===== src/rtl/hsync_receiver.sv =====
// hsync_receiver: receive-side line-timing monitor.
// Samples an hsync stream once per pixel tick, tracks the pixel position
// inside each line, checks sync width and line length against the
// programmed porch widths, and reports lock, errors and measured widths.
`timescale 1ns/1ps
module hsync_receiver #(
  parameter bit SYNC_ACTIVE_LOW = 1'b1,
  parameter int LOCK_LINES      = 2
) (
  input  logic       clock,
  input  logic       reset,
  input  logic       PixelClock,
  input  logic       hsync,
  input  logic [9:0] SynchPulse,
  input  logic [9:0] BackPorch,
  input  logic [9:0] ActiveVideo,
  input  logic [9:0] FrontPorch,
  output logic [9:0] xposition,
  output logic       ActiveRegion,
  output logic       LineStart,
  output logic       Locked,
  output logic       TimingError,
  output logic [9:0] MeasuredSync,
  output logic [9:0] MeasuredLine
);

  typedef enum logic {HUNT, TRACK} state_t;

  localparam logic [3:0] LOCK_TARGET = 4'(LOCK_LINES);
  localparam logic [9:0] PCOUNT_MAX  = 10'h3FF;

  state_t     state_q, state_d;
  logic       pc_q;
  logic       s_q, s_d;
  logic [9:0] pcount_q, pcount_d;
  logic [3:0] good_q, good_d;
  logic       errSeen_q, errSeen_d;
  logic [9:0] xpos_q, xpos_d;
  logic       active_q, active_d;
  logic       lineStart_q, lineStart_d;
  logic       locked_q, locked_d;
  logic       timingError_q, timingError_d;
  logic [9:0] measSync_q, measSync_d;
  logic [9:0] measLine_q, measLine_d;

  logic       tick;
  logic       sNow;
  logic       assertEdge;
  logic       deassertEdge;
  logic [9:0] pinc;
  logic [9:0] lineTotal;
  logic [9:0] winStart;
  logic [9:0] winEnd;
  logic       syncErr;
  logic       lineErr;
  logic       timeoutErr;

  assign tick         = PixelClock & ~pc_q;
  assign sNow         = hsync ^ SYNC_ACTIVE_LOW;
  assign assertEdge   = sNow & ~s_q;
  assign deassertEdge = ~sNow & s_q;
  assign pinc         = (pcount_q == PCOUNT_MAX) ? PCOUNT_MAX : pcount_q + 10'd1;
  assign lineTotal    = SynchPulse + BackPorch + ActiveVideo + FrontPorch;
  assign winStart     = SynchPulse + BackPorch;
  assign winEnd       = winStart + ActiveVideo;

  // Next-state logic: everything advances only on a pixel tick, pulses clear otherwise.
  always_comb begin
    state_d       = state_q;
    s_d           = s_q;
    pcount_d      = pcount_q;
    good_d        = good_q;
    errSeen_d     = errSeen_q;
    xpos_d        = xpos_q;
    active_d      = active_q;
    lineStart_d   = 1'b0;
    timingError_d = 1'b0;
    measSync_d    = measSync_q;
    measLine_d    = measLine_q;
    syncErr       = 1'b0;
    lineErr       = 1'b0;
    timeoutErr    = 1'b0;

    if (tick) begin
      s_d = sNow;
      case (state_q)
        HUNT: begin
          if (assertEdge) begin
            pcount_d  = 10'd0;
            errSeen_d = 1'b0;
            state_d   = TRACK;
          end
        end
        TRACK: begin
          pcount_d = pinc;
          if (deassertEdge) begin
            measSync_d = pinc;
            if (pinc != SynchPulse) begin
              syncErr   = 1'b1;
              errSeen_d = 1'b1;
              good_d    = 4'd0;
            end
          end
          if (assertEdge) begin
            measLine_d  = pinc;
            lineStart_d = 1'b1;
            pcount_d    = 10'd0;
            errSeen_d   = 1'b0;
            if (pinc == lineTotal && !errSeen_q) begin
              if (good_q != LOCK_TARGET) begin
                good_d = good_q + 4'd1;
              end
            end else begin
              lineErr = 1'b1;
              good_d  = 4'd0;
            end
          end else if (pinc == PCOUNT_MAX) begin
            timeoutErr = 1'b1;
            good_d     = 4'd0;
            pcount_d   = 10'd0;
            state_d    = HUNT;
          end
        end
        default: state_d = HUNT;
      endcase

      timingError_d = syncErr | lineErr | timeoutErr;

      if (state_d == TRACK && pcount_d >= winStart && pcount_d < winEnd) begin
        active_d = 1'b1;
        xpos_d   = pcount_d - winStart;
      end else begin
        active_d = 1'b0;
        xpos_d   = 10'd0;
      end
    end

    locked_d = (good_d == LOCK_TARGET);
  end

  // State and output registers with asynchronous reset back to HUNT.
  always_ff @(posedge clock or posedge reset) begin
    if (reset) begin
      state_q       <= HUNT;
      pc_q          <= 1'b0;
      s_q           <= 1'b1;
      pcount_q      <= 10'd0;
      good_q        <= 4'd0;
      errSeen_q     <= 1'b0;
      xpos_q        <= 10'd0;
      active_q      <= 1'b0;
      lineStart_q   <= 1'b0;
      locked_q      <= 1'b0;
      timingError_q <= 1'b0;
      measSync_q    <= 10'd0;
      measLine_q    <= 10'd0;
    end else begin
      state_q       <= state_d;
      pc_q          <= PixelClock;
      s_q           <= s_d;
      pcount_q      <= pcount_d;
      good_q        <= good_d;
      errSeen_q     <= errSeen_d;
      xpos_q        <= xpos_d;
      active_q      <= active_d;
      lineStart_q   <= lineStart_d;
      locked_q      <= locked_d;
      timingError_q <= timingError_d;
      measSync_q    <= measSync_d;
      measLine_q    <= measLine_d;
    end
  end

  assign xposition    = xpos_q;
  assign ActiveRegion = active_q;
  assign LineStart    = lineStart_q;
  assign Locked       = locked_q;
  assign TimingError  = timingError_q;
  assign MeasuredSync = measSync_q;
  assign MeasuredLine = measLine_q;

endmodule


===== config.mk =====
export PLATFORM = asap7
export DESIGN_NAME = hsync_receiver
export DESIGN_NICKNAME = d
export VERILOG_FILES = /design/src/rtl/hsync_receiver.sv
export SDC_FILE = /design/constraint.sdc
export NUM_CORES = 1
export LEC_CHECK = 0
export BUFFER_PORTS_ARGS = -buffer_cell BUFx2_ASAP7_75t_R
export CAP_MARGIN = 5
export CORE_MARGIN = 1.2
export CORE_UTILIZATION = 45
export CORNER = BC
export CTS_CLUSTER_SIZE = 30
export DETAILED_ROUTE_END_ITERATION = 10
export PLACE_DENSITY = 0.66
export SLEW_MARGIN = 15
export SYNTH_ARGS = -nofsm -noshare
export SYNTH_HDL_FRONTEND = slang
export SYNTH_SLANG_ARGS = --single-unit

===== constraint.sdc =====
# times in ps, capacitances in fF
create_clock -name clock -period 850 [get_ports clock]
set_input_delay 85 -clock clock [delete_from_list [all_inputs] [get_ports clock]]
set_output_delay 85 -clock clock [all_outputs]
set_load 10 [all_outputs]

# Yosys cells after proc, flatten, opt, wreduce, memory -nomap -nowiden
# Index checks and enable logic that the tools add are counted.
dict set report totals {
  out_inout_bits 34
  register_bits 52
  word_cells 87
}
dict set report classes {
  n_bitwise 9
  n_eq_ne 9
  reduce_logical 7
  add_sub_neg 6
  muxes 41
  n_lt_le_gt_ge 2
}
# cell count
set ops {}
lappend ops {{2-to-1 mux 10 bit} 6}
lappend ops {{2-to-1 mux 4 bit} 8}
lappend ops {{adder 10 bit} 3}
lappend ops {{2-to-1 mux 1 bit} 24}
lappend ops {{equality test 10 bit, second input constant} 2}
lappend ops {{one-hot mux 10 bit (2 select lines)} 1}
lappend ops {{adder 10 x 1 -> 10 bit, second input constant} 1}
lappend ops {{equality test 10 bit} 1}
lappend ops {{greater-or-equal comparator 10 bit} 1}
lappend ops {{< comparator 10 bit} 1}
lappend ops {{inequality test 10 bit} 1}
lappend ops {{subtractor 10 bit} 1}
lappend ops {{inequality test 3 x 1 -> 1 bit, second input constant} 2}
lappend ops {{AND reduction 3 bit} 2}
lappend ops {{adder 4 x 1 -> 4 bit, second input constant} 1}
lappend ops {{equality test 4 x 2 -> 1 bit, second input constant} 1}
lappend ops {{inequality test 4 x 2 -> 1 bit, second input constant} 1}
lappend ops {{NOT 1 bit} 4}
lappend ops {{one-hot mux 1 bit (2 select lines)} 2}
lappend ops {{AND reduction 4 bit} 1}
lappend ops {{bitwise AND 1 bit} 3}
lappend ops {{logical AND 1 bit} 3}
lappend ops {{inequality test 2 bit, second input constant} 1}
lappend ops {{OR 1 bit} 2}
lappend ops {{zero test 1 bit} 1}

# Depth between registers and ports, before layout
dict set report depth {
  ltp_word 12
  depth_mapped 22
  ltp_nobuf 21
}

# Worst setup path before layout
# Ideal clock, no wire load.
dict set report synth_path {
  kind {in2reg}
  start {in SynchPulse[0]}
  end {reg locked_q (netlist: Locked)}
  arrival_time_ps 602.4
  required_ps 835.1
  slack_ps 232.7
  setup_time_ps 14.9
  path_stages 21
  cell_sequence {NAND2x1 FAx1 FAx1 FAx1 FAx1 INVx1 FAx1 INVx1 FAx1 INVx1 FAx1 FAx1 INVx1 OA21x2 OA211x2 AND4x1 NAND2x1 NOR3x1 AO32x1 BUFx2 AND4x1}
}
dict set report synth_between {
  elab_chain_len 10
  elab_cells_between_ends 15
  cone_classes {add/sub: 3; eq/ne: 3; mux: 8; reduce/logical: 1}
}
# item line
set synth_lines {}
lappend synth_lines {{start: declaration} 14} ;# input logic [9:0] SynchPulse,
lappend synth_lines {{adder 10 bit (3 in series)} 63} ;# assign lineTotal = SynchPulse + BackPorch + ActiveVideo + FrontPorch;
lappend synth_lines {{equality test 10 bit} 109} ;# if (pinc == lineTotal && !errSeen_q) begin
lappend synth_lines {{logical AND 1 bit} 109}
lappend synth_lines {{2-to-1 mux 4 bit} 109}
lappend synth_lines {{2-to-1 mux 4 bit (*)} 104} ;# if (assertEdge) begin
lappend synth_lines {{2-to-1 mux 4 bit (*)} 86} ;# case (state_q)
lappend synth_lines {{2-to-1 mux 4 bit (*)} 84} ;# if (tick) begin
lappend synth_lines {{named net good_d[1]} 36} ;# logic [3:0] good_q, good_d;
lappend synth_lines {{equality test 4 x 2 -> 1 bit (*)} 138} ;# locked_d = (good_d == LOCK_TARGET);
lappend synth_lines {{named net locked_d} 41} ;# logic locked_q, locked_d;
lappend synth_lines {{end signal: assignment} 167} ;# locked_q <= locked_d;
lappend synth_lines {{end: declaration} 41}
# The timed path passes the listed nets; every way through them passes the cells marked *.
# A chain may end at the register's enable or synchronous reset.

# Worst setup path in the final report
dict set report layout_path {
  start {in SynchPulse[0]}
  end {reg locked_q (netlist: Locked)}
}
dict set report layout_between {
  elab_chain_len 10
  elab_cells_between_ends 15
  cone_classes {add/sub: 3; eq/ne: 3; mux: 8; reduce/logical: 1}
}
# item line
set layout_lines {}
lappend layout_lines {{adder 10 bit (3 in series)} 63}
lappend layout_lines {{equality test 10 bit} 109}
lappend layout_lines {{logical AND 1 bit} 109}
lappend layout_lines {{2-to-1 mux 4 bit} 109}
lappend layout_lines {{2-to-1 mux 4 bit (*)} 104}
lappend layout_lines {{2-to-1 mux 4 bit (*)} 86}
lappend layout_lines {{2-to-1 mux 4 bit (*)} 84}
lappend layout_lines {{equality test 4 x 2 -> 1 bit (*)} 138}
lappend layout_lines {{named net locked_d} 41}
# Marked as above.

==> metrics.txt <==
CP max stage delay 87 ps; Most used DFF post-synth DFFASRHQNx1; Avg Inst Size Synth 0.131 um2; H-tree depth 2; LEAKAGE between 0.05 and 0.06 uW; synth warn 1; CP dominant cell by count FAx1; complex-gate fraction of the synthesized area 26.6%; DR pass1 iterations 4; Synth top area share 24.8%; total core area 171 um2; DR DRC count 0; Worst Tran Pin Value 146 ps; input/output buffers 77; max_cap viols 0; IO Pins 78; Placer Congestion 0.554; Vias per Instance 7.34; Simple-Gate Fraction of Synth Area 20.9%; outcome finished clean; die height between 15 and 20 um; Max Clock Skew 3.01 ps; crit path buf inv count 5; GRT Total Usage roughly 8.8%; Peak Freq between 1500 and 2000 MHz; RSZ-0062 raised after global routing false; register area share after synthesis about a quarter; Critical Path RT 884 ps; maximum fanout along the worst path 5; # hold bufs at CTS 0; XOR/XNOR Fraction of Synth Area between 10% and 20%; Final Hold Fails 0; CTS tree built; drt initial violations 137; antenna fix cells 0; final net count 773; CP Cell Sequence BUFx2 -> NAND2x1 -> FAx1 -> FAx1 -> FAx1 -> FAx1 -> INVx1 -> FAx1 -> INVx1 -> FAx1 -> INVx1 -> FAx1 -> FAx1 -> INVx1 -> OA21x2 -> OA211x2 -> AND4x1 -> NAND2x1 -> NOR3x1 -> AO32x1 -> AND4x1; max_slew headroom 54.2%; drt total wl 1.80 mm; vias in the first global route 5538; M4 WL 156 um; total global routing overflow 0; largest net degree at the start of global routing 53; Vias about 6000; Post-synth ARST share 100%; CTS resizes 0; clock sinks 52; DR WL/cell 2.21 um; Crit Path Class in2reg; synth-to-layout area growth 11.6%; post-synthesis adder-cell area fraction under 10%; wl on M2 ~650 um; first-pass GRT wire length 2.79 mm; main combinational cell family by area after synthesis compound AO/OA/AOI/OAI gates; number of CTS-inserted buffers 5; Post-synth top cells INVx1, XNOR2x2, DFFASRHQNx1; top-count cell post-synth INVx1; share of cells above drive strength 1 41.8%; Post-DP HPWL 1.44 mm; Worst-Skew Late Latency 46 ps; M3 routed WL approximately 940 um; die area 246 um2; dominant cell type by area after synthesis DFFASRHQNx1; Synth cell types 45; synthesized instance count slightly above 600; CP Capture Type register; hold slack final 36.2 ps; num rows 48; Initial Util 46.4%; CTS root buf BUFx4; max-slew violations 0; final number of setup-violating endpoints 0; Fillers 925; CP startpoint kind primary input; Hold Crit Class in2reg; power density over cell area 7980 nW/um2; critical path arrival between 600 and 700 ps; overall power 708 uW; post-layout util 51.8%; clk slew on worst S/H paths 22 ps; antenna viol nets, final 0; Final Critical Period between 600 and 700 ps; slowest CP cell FAx1; synth top area cells DFFASRHQNx1, XNOR2x2, OA21x2; die width 15.7 um; Synth Cell Area 79.5 um2; setup TNS 0 ps; Peak VDD IR 1.87 mV; # Post-CTS Setup Buffers 0; period utilization between 70% and 80%; Synth Register Bits 52; clk buf depth 2; cell family with most CP delay adder cells
## routing by layer
metal  share of wire [%]  track usage, %  vias to the layer above
M4                   8.7            2.04                       41
M7                     0               0                        -
M1                     -               -                     2227
M3                    52            19.2                      343
M6                     0               0                        0
M2                    36            19.0                     3357
M5                   2.7            2.24                        0
## where the power goes
group / total (uW) / internal [uW] / switching [uW]
Clock: 53.7 / 21.2 / 32.5
Combinational: 519 / 235 / 284
Sequential: 136 / 114 / 21.4
Total: 708 / 370 / 338
## path summary, 6_finish.rpt
check | start | endpoint | slack [ps] | cells past startpoint
max | SynchPulse[0] | Locked | 220 | 21
min | PixelClock | pc_q | 36 | 1
min reg2reg | xposition[4] | xposition[4] | 47 | 2
max in group asynchronous | reset | s_q | 723 | 3
max reg2reg | pcount_q[3] | ActiveRegion | 298 | 16
min in group asynchronous | reset | MeasuredSync[4] | 69 | 3
## cell usage in the layout (no fill, tap or decap), types with 3 or more instances in the layout
cell         netlist  routed
AO32x1            14      14
AO31x2             5       5
OA211x2            9       9
OR3x1             18      18
TIEHIx1            1      52
MAJx2             19      19
AO21x1            35      35
OA31x2             6       6
INVx1             83      83
AO221x1            8       8
OR5x1              3       3
OR2x2             21      21
AOI221x1           3       3
BUFx2             16      77
NAND2x1           45      45
NOR2x1            13      13
FAx1              13      13
AND2x2            32      32
AOI21x1            6       6
DFFASRHQNx1       52      52
AOI211x1           5       5
AO211x2            5       5
NAND3x1            3       3
OA21x2            42      42
OA22x2             3       3
AO22x1             8       8
BUFx4              0       5
OAI21x1           14      14
AND4x1            10      10
AND3x1            13      13
XNOR2x2           53      53
OR4x1              7       7
NOR3x1             6       6
XOR2x2            12      12
## registers in the layout (all words and copies together), names as in the netlist
register / flops
LineStart: 1
state_q: 1
good_q: 4
pcount_q: 10
errSeen_q: 1
MeasuredSync: 10
pc_q: 1
ActiveRegion: 1
Locked: 1
MeasuredLine: 10
xposition: 10
TimingError: 1
s_q: 1
## cells by family after synthesis
kind of cell	Yosys count
other	1
AOI/OAI and AO/OA	169
and+or+nand+nor	175
buffers and inverters	109
xor gates and xnor gates	67
adders and majority gates	32
DFF	52
## area by class of cell
type                    instances  area, um2  area share [%]
flip-flops and latches         52       19.7            22.2
well taps                      96       2.80            3.15
clock buffers                   6      0.685           0.772
clock inverters                 2      0.175           0.197
repair buffers                 79       5.79            6.52
inverters                      83       3.63            4.09
multi-input cells             443       53.7            60.5
tie cells                      52       2.27            2.56
## metrics by stage
step	std cells	setup slack, ps	area, um2
2_1_floorplan	656	233	81.7
3_3_place_gp	805	191	87.9
3_5_place_dp	805	177	87.9
4_1_cts	813	226	88.7
5_1_grt	813	200	88.7
6_report	813	220	88.7
## worst register-to-register path, stage by stage (launching register included)
cell and delay, ps:
DFFASRHQNx1 65, OR5x1 74, XNOR2x1 35, AOI211x1 46
NAND3x1 44, AO32x1 33, NOR2x1 14, FAx1 26
FAx1 36, OR3x1 28, OA21x2 20, AO221x1 22
AND4x1 21, OAI21x1 13, OR3x1 16, MAJx2 27
AO22x1 21
Note: power is estimated with default switching activity, not from simulation.
